## src/rtl/decode_pkg.sv

```systemverilog
// Shared definitions for the RV32 decode stage.
//   - OP_*      : major opcode values (instr[6:0])
//   - fmt_e     : instruction format code reported on out_fmt
//   - decoded_t : decoded bundle without the XLEN-wide pc/imm fields
package decode_pkg;

  localparam logic [6:0] OP_LOAD   = 7'b0000011;
  localparam logic [6:0] OP_IMM    = 7'b0010011;
  localparam logic [6:0] OP_AUIPC  = 7'b0010111;
  localparam logic [6:0] OP_LUI    = 7'b0110111;
  localparam logic [6:0] OP_STORE  = 7'b0100011;
  localparam logic [6:0] OP_BRANCH = 7'b1100011;
  localparam logic [6:0] OP_JAL    = 7'b1101111;
  localparam logic [6:0] OP_JALR   = 7'b1100111;
  localparam logic [6:0] OP_OP     = 7'b0110011;
  localparam logic [6:0] OP_FP     = 7'b1010011;
  localparam logic [6:0] OP_FLOAD  = 7'b0000111;
  localparam logic [6:0] OP_FSTORE = 7'b0100111;

  typedef enum logic [2:0] {
    FMT_R   = 3'd0,
    FMT_I   = 3'd1,
    FMT_S   = 3'd2,
    FMT_B   = 3'd3,
    FMT_U   = 3'd4,
    FMT_J   = 3'd5,
    FMT_ILL = 3'd7
  } fmt_e;

  // The immediate lives outside the struct because its width follows XLEN.
  typedef struct packed {
    logic [6:0] op;
    logic [2:0] funct3;
    logic [6:0] funct7;
    logic [4:0] rs1;
    logic [4:0] rs2;
    logic [4:0] rd;
    logic       rs1_en;
    logic       rs2_en;
    logic       rd_en;
    fmt_e       fmt;
    logic       illegal;
  } decoded_t;

endpackage

```

## src/rtl/decode_stage_if.sv

```systemverilog
// Fetch-side and consumer-side handshake bundle of the decode stage.
//   master : upstream/consumer view (drives in_*, out_ready; observes the rest)
//   slave  : decode stage view
//   in_valid/in_ready/in_instr/in_pc : instruction offered by fetch
//   out_valid/out_ready/out_*        : decoded bundle to register-read/execute
interface decode_stage_if #(
  parameter int unsigned XLEN = 32
) ();

  logic            in_valid;
  logic            in_ready;
  logic [31:0]     in_instr;
  logic [XLEN-1:0] in_pc;

  logic            out_valid;
  logic            out_ready;
  logic [XLEN-1:0] out_pc;
  logic [6:0]      out_op;
  logic [2:0]      out_funct3;
  logic [6:0]      out_funct7;
  logic [4:0]      out_rs1;
  logic [4:0]      out_rs2;
  logic [4:0]      out_rd;
  logic            out_rs1_en;
  logic            out_rs2_en;
  logic            out_rd_en;
  logic [XLEN-1:0] out_imm;
  logic [2:0]      out_fmt;
  logic            out_illegal;

  modport master (
    output in_valid, in_instr, in_pc, out_ready,
    input  in_ready, out_valid, out_pc, out_op, out_funct3, out_funct7,
           out_rs1, out_rs2, out_rd, out_rs1_en, out_rs2_en, out_rd_en,
           out_imm, out_fmt, out_illegal
  );

  modport slave (
    input  in_valid, in_instr, in_pc, out_ready,
    output in_ready, out_valid, out_pc, out_op, out_funct3, out_funct7,
           out_rs1, out_rs2, out_rd, out_rs1_en, out_rs2_en, out_rd_en,
           out_imm, out_fmt, out_illegal
  );

endinterface

```

## src/rtl/decode_comb.sv

```systemverilog
// Purely combinational RV32 instruction decoder.
//   instr_i : raw 32-bit instruction word
//   dec_o   : decoded fields, format, enables, illegal flag
//   imm_o   : immediate sign-extended to XLEN (0 for R and illegal)
module decode_comb
  import decode_pkg::*;
#(
  parameter int unsigned XLEN  = 32,
  parameter bit          EN_FP = 1'b1
) (
  input  logic [31:0]     instr_i,
  output decoded_t        dec_o,
  output logic [XLEN-1:0] imm_o
);

  fmt_e        fmt;
  logic [31:0] imm32;

  always_comb begin
    fmt = FMT_ILL;
    if (instr_i[1:0] == 2'b11) begin
      case (instr_i[6:0])
        OP_OP:                   fmt = FMT_R;
        OP_FP:                   fmt = EN_FP ? FMT_R : FMT_ILL;
        OP_LOAD, OP_IMM, OP_JALR: fmt = FMT_I;
        OP_FLOAD:                fmt = EN_FP ? FMT_I : FMT_ILL;
        OP_STORE:                fmt = FMT_S;
        OP_FSTORE:               fmt = EN_FP ? FMT_S : FMT_ILL;
        OP_BRANCH:               fmt = FMT_B;
        OP_LUI, OP_AUIPC:        fmt = FMT_U;
        OP_JAL:                  fmt = FMT_J;
        default:                 fmt = FMT_ILL;
      endcase
    end
  end

  always_comb begin
    dec_o         = '0;
    imm32         = '0;
    dec_o.op      = instr_i[6:0];
    dec_o.fmt     = fmt;
    dec_o.illegal = (fmt == FMT_ILL);
    case (fmt)
      FMT_R: begin
        dec_o.funct3 = instr_i[14:12];
        dec_o.funct7 = instr_i[31:25];
        dec_o.rs1    = instr_i[19:15];
        dec_o.rs2    = instr_i[24:20];
        dec_o.rs1_en = 1'b1;
        dec_o.rs2_en = 1'b1;
      end
      FMT_I: begin
        dec_o.funct3 = instr_i[14:12];
        dec_o.rs1    = instr_i[19:15];
        dec_o.rs1_en = 1'b1;
        imm32        = {{20{instr_i[31]}}, instr_i[31:20]};
      end
      FMT_S: begin
        dec_o.funct3 = instr_i[14:12];
        dec_o.rs1    = instr_i[19:15];
        dec_o.rs2    = instr_i[24:20];
        dec_o.rs1_en = 1'b1;
        dec_o.rs2_en = 1'b1;
        imm32        = {{20{instr_i[31]}}, instr_i[31:25], instr_i[11:7]};
      end
      FMT_B: begin
        dec_o.funct3 = instr_i[14:12];
        dec_o.rs1    = instr_i[19:15];
        dec_o.rs2    = instr_i[24:20];
        dec_o.rs1_en = 1'b1;
        dec_o.rs2_en = 1'b1;
        imm32        = {{19{instr_i[31]}}, instr_i[31], instr_i[7],
                        instr_i[30:25], instr_i[11:8], 1'b0};
      end
      FMT_U: imm32 = {instr_i[31:12], 12'b0};
      FMT_J: imm32 = {{11{instr_i[31]}}, instr_i[31], instr_i[19:12],
                      instr_i[20], instr_i[30:21], 1'b0};
      default: ;
    endcase
    if (fmt inside {FMT_R, FMT_I, FMT_U, FMT_J}) begin
      dec_o.rd    = instr_i[11:7];
      dec_o.rd_en = |instr_i[11:7];
    end
  end

  // Every RV32 immediate is already sign-extended to 32 bits; widen by sign.
  assign imm_o = XLEN'($signed(imm32));

endmodule

```

## src/rtl/decode_stage.sv

```systemverilog
// Registered RV32 decode stage with one-entry skid buffer and flush.
//   clk   : rising-edge clock
//   rst_n : asynchronous active-low reset
//   flush : synchronous discard of held and incoming instructions
//   bus   : fetch input handshake and decoded-bundle output handshake
module decode_stage
  import decode_pkg::*;
#(
  parameter int unsigned XLEN  = 32,
  parameter bit          EN_FP = 1'b1
) (
  input logic           clk,
  input logic           rst_n,
  input logic           flush,
  decode_stage_if.slave bus
);

  decoded_t        dec;
  logic [XLEN-1:0] dec_imm;

  decode_comb #(
    .XLEN  (XLEN),
    .EN_FP (EN_FP)
  ) u_comb (
    .instr_i (bus.in_instr),
    .dec_o   (dec),
    .imm_o   (dec_imm)
  );

  decoded_t        out_q,       out_d;
  logic [XLEN-1:0] out_imm_q,   out_imm_d;
  logic [XLEN-1:0] out_pc_q,    out_pc_d;
  logic            out_valid_q, out_valid_d;
  decoded_t        skid_q,      skid_d;
  logic [XLEN-1:0] skid_imm_q,  skid_imm_d;
  logic [XLEN-1:0] skid_pc_q,   skid_pc_d;
  logic            skid_valid_q, skid_valid_d;

  logic in_fire;

  // in_ready is a pure function of the skid flop, so it is glitch-free.
  assign bus.in_ready = !skid_valid_q;
  assign in_fire      = bus.in_valid && !skid_valid_q && !flush;

  always_comb begin
    out_d        = out_q;
    out_imm_d    = out_imm_q;
    out_pc_d     = out_pc_q;
    out_valid_d  = out_valid_q;
    skid_d       = skid_q;
    skid_imm_d   = skid_imm_q;
    skid_pc_d    = skid_pc_q;
    skid_valid_d = skid_valid_q;
    if (flush) begin
      out_valid_d  = 1'b0;
      skid_valid_d = 1'b0;
    end else if (!out_valid_q || bus.out_ready) begin
      // Skid entry is older than anything on the input, so it drains first.
      if (skid_valid_q) begin
        out_d        = skid_q;
        out_imm_d    = skid_imm_q;
        out_pc_d     = skid_pc_q;
        out_valid_d  = 1'b1;
        skid_valid_d = 1'b0;
      end else if (in_fire) begin
        out_d       = dec;
        out_imm_d   = dec_imm;
        out_pc_d    = bus.in_pc;
        out_valid_d = 1'b1;
      end else begin
        out_valid_d = 1'b0;
      end
    end else if (in_fire) begin
      skid_d       = dec;
      skid_imm_d   = dec_imm;
      skid_pc_d    = bus.in_pc;
      skid_valid_d = 1'b1;
    end
  end

  always_ff @(posedge clk or negedge rst_n) begin
    if (!rst_n) begin
      out_q        <= '0;
      out_imm_q    <= '0;
      out_pc_q     <= '0;
      out_valid_q  <= 1'b0;
      skid_q       <= '0;
      skid_imm_q   <= '0;
      skid_pc_q    <= '0;
      skid_valid_q <= 1'b0;
    end else begin
      out_q        <= out_d;
      out_imm_q    <= out_imm_d;
      out_pc_q     <= out_pc_d;
      out_valid_q  <= out_valid_d;
      skid_q       <= skid_d;
      skid_imm_q   <= skid_imm_d;
      skid_pc_q    <= skid_pc_d;
      skid_valid_q <= skid_valid_d;
    end
  end

  assign bus.out_valid   = out_valid_q;
  assign bus.out_pc      = out_pc_q;
  assign bus.out_imm     = out_imm_q;
  assign bus.out_op      = out_q.op;
  assign bus.out_funct3  = out_q.funct3;
  assign bus.out_funct7  = out_q.funct7;
  assign bus.out_rs1     = out_q.rs1;
  assign bus.out_rs2     = out_q.rs2;
  assign bus.out_rd      = out_q.rd;
  assign bus.out_rs1_en  = out_q.rs1_en;
  assign bus.out_rs2_en  = out_q.rs2_en;
  assign bus.out_rd_en   = out_q.rd_en;
  assign bus.out_fmt     = out_q.fmt;
  assign bus.out_illegal = out_q.illegal;

endmodule

```

## src/flat_wrapper.sv

```systemverilog
// flat-port wrapper written by rule: the top's interface ports become plain ports
module decode_stage_flat import decode_pkg::*;
#(
  parameter int unsigned XLEN  = 32,
  parameter bit          EN_FP = 1'b1
)
  (clk, rst_n, flush, bus_in_valid, bus_in_instr, bus_in_pc, bus_out_ready, bus_in_ready, bus_out_valid, bus_out_pc, bus_out_op, bus_out_funct3, bus_out_funct7, bus_out_rs1, bus_out_rs2, bus_out_rd, bus_out_rs1_en, bus_out_rs2_en, bus_out_rd_en, bus_out_imm, bus_out_fmt, bus_out_illegal);
  decode_stage_if #(.XLEN(XLEN)) bus_i ();
  input logic clk;
  input logic rst_n;
  input logic flush;
  input wire logic [$bits(bus_i.in_valid)-1:0] bus_in_valid;
  input wire logic [$bits(bus_i.in_instr)-1:0] bus_in_instr;
  input wire logic [$bits(bus_i.in_pc)-1:0] bus_in_pc;
  input wire logic [$bits(bus_i.out_ready)-1:0] bus_out_ready;
  output wire logic [$bits(bus_i.in_ready)-1:0] bus_in_ready;
  output wire logic [$bits(bus_i.out_valid)-1:0] bus_out_valid;
  output wire logic [$bits(bus_i.out_pc)-1:0] bus_out_pc;
  output wire logic [$bits(bus_i.out_op)-1:0] bus_out_op;
  output wire logic [$bits(bus_i.out_funct3)-1:0] bus_out_funct3;
  output wire logic [$bits(bus_i.out_funct7)-1:0] bus_out_funct7;
  output wire logic [$bits(bus_i.out_rs1)-1:0] bus_out_rs1;
  output wire logic [$bits(bus_i.out_rs2)-1:0] bus_out_rs2;
  output wire logic [$bits(bus_i.out_rd)-1:0] bus_out_rd;
  output wire logic [$bits(bus_i.out_rs1_en)-1:0] bus_out_rs1_en;
  output wire logic [$bits(bus_i.out_rs2_en)-1:0] bus_out_rs2_en;
  output wire logic [$bits(bus_i.out_rd_en)-1:0] bus_out_rd_en;
  output wire logic [$bits(bus_i.out_imm)-1:0] bus_out_imm;
  output wire logic [$bits(bus_i.out_fmt)-1:0] bus_out_fmt;
  output wire logic [$bits(bus_i.out_illegal)-1:0] bus_out_illegal;
  assign bus_i.in_valid = bus_in_valid;
  assign bus_i.in_instr = bus_in_instr;
  assign bus_i.in_pc = bus_in_pc;
  assign bus_i.out_ready = bus_out_ready;
  assign bus_in_ready = bus_i.in_ready;
  assign bus_out_valid = bus_i.out_valid;
  assign bus_out_pc = bus_i.out_pc;
  assign bus_out_op = bus_i.out_op;
  assign bus_out_funct3 = bus_i.out_funct3;
  assign bus_out_funct7 = bus_i.out_funct7;
  assign bus_out_rs1 = bus_i.out_rs1;
  assign bus_out_rs2 = bus_i.out_rs2;
  assign bus_out_rd = bus_i.out_rd;
  assign bus_out_rs1_en = bus_i.out_rs1_en;
  assign bus_out_rs2_en = bus_i.out_rs2_en;
  assign bus_out_rd_en = bus_i.out_rd_en;
  assign bus_out_imm = bus_i.out_imm;
  assign bus_out_fmt = bus_i.out_fmt;
  assign bus_out_illegal = bus_i.out_illegal;
  decode_stage #(.XLEN(XLEN), .EN_FP(EN_FP)) u_core (.clk(clk), .rst_n(rst_n), .flush(flush), .bus(bus_i));
endmodule
```

## config.mk

```make
export PLATFORM = ihp-sg13g2
export DESIGN_NAME = decode_stage_flat
export DESIGN_NICKNAME = d
export VERILOG_FILES = /design/src/rtl/decode_pkg.sv /design/src/rtl/decode_stage_if.sv /design/src/rtl/decode_comb.sv /design/src/rtl/decode_stage.sv /design/src/flat_wrapper.sv
export SDC_FILE = /design/constraint.sdc
export NUM_CORES = 1
export LEC_CHECK = 0
export BUFFER_PORTS_ARGS = -buffer_cell sg13g2_buf_2
export CAP_MARGIN = 15
export CORE_MARGIN = 17
export CORE_UTILIZATION = 40
export CTS_CLUSTER_DIAMETER = 200
export DETAILED_ROUTE_END_ITERATION = 7
export GPL_TIMING_DRIVEN = 0
export HOLD_SLACK_MARGIN = 0.03
export SYNTH_ARGS = -nofsm -noshare
export SYNTH_HDL_FRONTEND = slang
export SYNTH_SLANG_ARGS = --single-unit
```

## constraint.sdc

```tcl
create_clock -name clk -period 1.57 [get_ports clk]
set_input_delay 0.0785 -clock clk [delete_from_list [all_inputs] [get_ports clk]]
set_output_delay 0.0785 -clock clk [all_outputs]
set_load 0.03 [all_outputs]
```

# Yosys cells after proc, flatten, opt, wreduce, memory -nomap -nowiden
# Index checks and enable logic that the tools add are counted.
# Widths: inputs -> output; s select.
[word_totals] register_bits=208 output_inout_bits=105
[op_classes] n_eq_ne=19 n_mux=24 bitwise=2 n_reduce_logical=20
[ops] operator="$pmux 32 s5" count=1
[ops] operator="$mux 32" count=4
[ops] operator="$mux 39" count=2
[ops] operator="$eq 7x6->1 const B" count=4
[ops] operator="$eq 7x7->1 const B" count=4
[ops] operator="$pmux 3 s6" count=1
[ops] operator="$mux 5" count=3
[ops] operator="$eq 7x5->1 const B" count=2
[ops] operator="$mux 1" count=10
[ops] operator="$eq 3x3->1 const B" count=3
[ops] operator="$reduce_or 4->1" count=2
[ops] operator="$eq 7x2->1 const B" count=1
[ops] operator="$eq 7x3->1 const B" count=1
[ops] operator="$mux 7" count=1
[ops] operator="$eq 3x2->1 const B" count=2
[ops] operator="$mux 3" count=2
[ops] operator="$reduce_and 3->1" count=2
[ops] operator="$reduce_or 2->1" count=3
[ops] operator="$reduce_or 5->1" count=1
[ops] operator="$reduce_bool 2->1" count=2
[ops] operator="$reduce_bool 4->1" count=1
[ops] operator="$eq 3x1->1 const B" count=1
[ops] operator="$logic_not 1->1" count=3
[ops] operator="$logic_not 3->1" count=1
[ops] operator="other kinds (6)" count=8

# Depth between registers and ports, before layout
[logic_depth] word_depth=9 ltp_mapped=8 ltp_nobuf=4

# By module
# A second synthesis with hierarchy kept.
[hier_totals] cells_unflattened=716 hier_area_um2=18252.8
[by_module_without_submodules] mod="decode_stage" instances=1 cells_per_inst=562 area_each_um2=16737.8
[by_module_without_submodules] mod="decode_comb" instances=1 cells_per_inst=154 area_each_um2=1514.9

# Least setup slack after synthesis
# OpenSTA, ideal clock, no wires.
[synth_timing] path_type="register to register" from="reg u_core.out_valid_q, in the netlist u_core.bus.out_valid" to="reg u_core.out_imm_q[10], in the netlist u_core.bus.out_imm[10]" setup_time_ns=0.119 t_arrival_ns=1.061 setup_slack_ns=0.389 path_stages_with_launch=7 path_cell_list="dfrbpq_1 nor2b_1 buf_2 nor3_2 buf_1 mux2_1 a21o_1"
[synth_via] elab_chain_len=3
[synth_rtl] element="start, declared" line="decode_stage.sv:33" source="logic out_valid_q, out_valid_d;"
[synth_rtl] element="start signal, assigned" line="decode_stage.sv:95" source="out_valid_q <= out_valid_d;"
[synth_rtl] element="$logic_not 1->1" line="decode_stage.sv:57" source="end else if (!out_valid_q || bus.out_ready) begin"
[synth_rtl] element="$logic_or 1x1->1" line="decode_stage.sv:57"
[synth_rtl] element="$reduce_and 3->1 (no source line)"
[synth_rtl] element="end signal, assigned" line="decode_stage.sv:93" source="out_imm_q <= out_imm_d;"
[synth_rtl] element="end, declared" line="decode_stage.sv:31" source="logic [XLEN-1:0] out_imm_q, out_imm_d;"
# No other way between the ends.
# A chain may end at the register's enable or synchronous reset.

# Worst setup path in the final report
[layout_timing] from="reg u_core.skid_valid_q" to="reg u_core.skid_q[5] (netlist name)"
[layout_via] elab_chain_len=4
[layout_rtl] element="start, declared" line="decode_stage.sv:37" source="logic skid_valid_q, skid_valid_d;"
[layout_rtl] element="start signal, assigned" line="decode_stage.sv:99" source="skid_valid_q <= skid_valid_d;"
[layout_rtl] element="$logic_not 1->1" line="decode_stage.sv:43" source="assign in_fire = bus.in_valid && !skid_valid_q && !flush;"
[layout_rtl] element="$logic_and 1x1->1 (2 in a row)" line="decode_stage.sv:43"
[layout_rtl] element="$reduce_and 3->1 (no source line)"
[layout_rtl] element="end signal, assigned" line="decode_stage.sv:96" source="skid_q <= skid_d;"
[layout_rtl] element="end, declared" line="decode_stage.sv:34" source="decoded_t skid_q, skid_d;"
# No other way between the ends.

==> run_results.csv <==
group,metric,value,unit
setup_path,crit_path_top_delay_cell,"dfrbpq_1",
timing,fmax,0.675,GHz
yosys,syn_area_per_cell,17.4,sq um
setup_path,cp.arrival,1.66,ns
layout,layout_commonest_cell,"buf_2",
timing,setup_viol,0,
layout,multi_input_area,0.00632,sq mm
layout,fin_nets,1465,
layout,syn_to_final_growth,27.3,%
timing,drv_fanout,0,
clock_tree,cts_root_buf,"buf_8",
pwr,power_density,638,mW/mm^2
detailed_routing,num_vias,9089,
detailed_routing,ant_nets,0,
clock_tree,clockBufferDepth,3,
timing,period_share,94.4,%
timing,max_slew_margin,83.4,%
yosys,synth_cell_types,30,
yosys,ys_ff_latch,208,
setup_path,r2r_cells,12,
timing,rsz0062_at_grt,"false",
layout,regArea,0.0102,sq mm
timing,fin_skew,0.0108,ns
setup_path,crit_chain,"buf_4, buf_4, nor2_1, nand3_1, buf_2, buf_4, buf_2, buf_4, buf_4, buf_4, nand2_1, o21ai_1",
setup_path,start_kind,"register",
place,io_buffers,168,
yosys,ys.flop_type,"dfrbpq_1",
setup_path,cp-startpoint,"u_core.skid_valid_q$_DFFE_PN0P_",
floorplan,die_x,245,um
pwr,p_leak,1.48,uW
setup_path,cp_common_cell,"buf_4",
pwr,power,14500,uW
floorplan,io_pins,174,
floorplan,coreArea,0.0437,sq mm
setup_path,endpoint,"u_core.skid_q[5]$_DFFE_PN0P_",
layout,drive_above_1_share,20.0,%
grt,grt_pass1_vias,9219,
setup_path,crit_required,1.75,ns
yosys,syn_area,0.0178,sq mm
setup_path,worstReg2RegStart,"u_core.skid_valid_q$_DFFE_PN0P_",
setup_path,cp.depth,12,
floorplan,placementRows,55,
layout,fill_cells,2421,
grt,antenna_found_initial,0,
grt,grt_pass1_wl,70300,um
layout,n_antenna_cell,0,
clock_tree,cts_num_sinks,208,
detailed_routing,avgRoutedWirePerCell,34.0,um
setup_path,end_kind,"register",
setup_path,crit_type,"register to register",
setup_path,reg2reg_slack,0.09,ns
clock_tree,cts_tree,"built",
floorplan,fp.dieH,245,um
timing,min_period,1.48,ns
yosys,yosysWarnings,1,
detailed_routing,via_per_inst,6.51,
place,gp_congestion,0.539,
timing,slew_viol_final,0,
yosys,synth_cells,1025,
run_status,status,"finished clean",
yosys,syn_nets,1094,
detailed_routing,drc_errors,0,
worst_hold_path,min_path_type,"input port to register",
clock_tree,cts_buffers,31,
grt,grt-ovfl-total,0,
setup_path,critical_path.top_delay_family,"buffers and inverters",
clock_tree,insertion_delay,0.31,ns
floorplan,tap-cell-count,0,
pwr,max-vdd-ir-drop,10600,uV
detailed_routing,drtIter0Drc,598,
detailed_routing,first_pass_iters,4,
place,place_hpwl,36500,um
clock_tree,cts_max_level,2,
grt,grt_max_degree,9,
layout,final_util,51.8,%
clock_tree,cts.reportedPaths.clkPinSlew,0.03,ns
layout,layout_common_cells,"210 x buf_2, 208 x dfrbpq_1, 132 x buf_1",
setup_path,crit_buf_inv,8,
grt,track_usage,10.1,%
setup_path,crit_path_max_fanout,8,
setup_path,r2r-end,"u_core.skid_q[5]$_DFFE_PN0P_",
setup_path,critPathMaxStageDelay,0.17,ns
timing,worstMarginPinSlew,0.417,ns
detailed_routing,wl,47400,um
floorplan,dieArea,0.0600,sq mm
yosys,ys_seq_area_share,57.3,%
timing,finalHoldViolations,0,
floorplan,start_util,40.7,%
run,drv_cap,0,
-- report_power, final --
group / internal, uW / switching [uW] / total, uW
Clock: 2810 / 1570 / 4380
Sequential: 8110 / 251 / 8360
Combinational: 708 / 1010 / 1720
Total: 11600 / 2830 / 14500
-- area by class of cell --
class	count	area share, %
Sequential cell	208	45.0
Clock buffer	33	6.12
Buffer	90	3.58
Multi-Input combinational cell	635	27.9
Timing Repair Buffer	339	15.3
Inverter	91	2.19
-- metal layers --
metal   part of all wire [%]  track usage [%]  vias up  wire length, um
Metal3                    46             16.4      273            21800
Metal1                     -                -     4441                -
Metal5                  0.16           0.0398        -               75
Metal2                    49             24.7     4365            23400
Metal4                   4.4            0.295       10             2100
-- worst register-to-register path, stage delays in order, from the launching register on --
cell and delay (ns):
dfrbpq_1 0.17, buf_4 0.09, buf_4 0.11, nor2_1 0.07, nand3_1 0.06, buf_2 0.10, buf_4 0.14, buf_2 0.10
buf_4 0.12, buf_4 0.12, buf_4 0.15, nand2_1 0.08, o21ai_1 0.04
-- what timing repair did --
item / 4_1_cts / 5_1_grt
setup endpoints to repair: 173 / 134
setup buffers: 0 / 1
gates resized for setup: 35 / 23
cloned: 0 / 0
hold endpoints to repair: 138 / 0
hold buffers: 58 / 0
pin swaps: 1 / 3
-- through the flow --
stage	setup TNS (ns)	setup WS [ns]	hold WS [ns]	cell area, sq um	cells
CTS	0	0.00503	0.0342	22600	1396
finish	0	0.0880	0.0622	22700	1396
detailed placement	-51.40	-0.608	0.276	20100	1305
global placement	-275.36	-1.41	0.270	19300	1193
global route	0	0.000608	0.0631	22700	1396
floorplan	0	0.389	0.176	17800	1025
-- kinds of logic after synthesis --
| kind of cell | synth area share (%) |
|---|---|
| xor gates and xnor gates | 0.163 |
| and+or+nand+nor | 14.6 |
| buffers and inverters | 7.26 |
| DFF | 57.3 |
| muxes | 4.28 |
| AOI/OAI and AO/OA | 16.5 |
-- sequential cells by signal (all words and copies together), names as in the netlist, 7 cells and up --
| register | flops |
|---|---|
| u_core.bus.out_op | 7 |
| u_core.skid_imm_q | 32 |
| u_core.bus.out_pc | 32 |
| u_core.skid_q | 39 |
| u_core.bus.out_imm | 32 |
| u_core.skid_pc_q | 32 |
| u_core.bus.out_funct7 | 7 |
-- cell usage after synthesis, types with 2 or more instances --
master,n,share of area (%)
dfrbpq_1,208,57
o21ai_1,119,6.1
nand2_1,110,4.5
a21oi_1,98,5.0
inv_1,91,2.8
buf_1,53,2.2
and2_1,51,2.6
a22oi_1,42,2.6
mux2_1,42,4.3
nor3_1,35,1.8
buf_2,29,1.5
a221oi_1,26,2.1
nor2_1,25,1.0
nand3b_1,17,1.2
nor4_1,15,0.92
a21o_1,10,0.71
nand3_1,10,0.51
nand2b_1,8,0.41
buf_4,7,0.57
or2_1,7,0.36
nor2b_1,6,0.31
and3_1,2,0.14
buf_8,2,0.27
nand4_1,2,0.12
nor3_2,2,0.18
nor4_2,2,0.24
or3_1,2,0.14
xnor2_1,2,0.16
-- worst min path at each step --
stage | from | slack [ns] | cells after the start | to
4_1_cts | bus_in_valid | 0.03 | 3 | u_core.skid_valid_q$_DFFE_PN0P_
3_5_place_dp | u_core.skid_q[38]$_DFFE_PN0P_ | 0.28 | 2 | u_core.skid_q[38]$_DFFE_PN0P_
5_1_grt | bus_in_valid | 0.06 | 3 | u_core.skid_valid_q$_DFFE_PN0P_
6_report | bus_in_valid | 0.06 | 3 | u_core.skid_valid_q$_DFFE_PN0P_
2_1_floorplan | rst_n | 0.18 | 0 | u_core.bus.out_fmt[0]$_DFFE_PN0P_
3_3_place_gp | u_core.bus.out_pc[15]$_DFFE_PN0P_ | 0.27 | 2 | u_core.bus.out_pc[15]$_DFFE_PN0P_
Power figures use the tool's default switching activity.
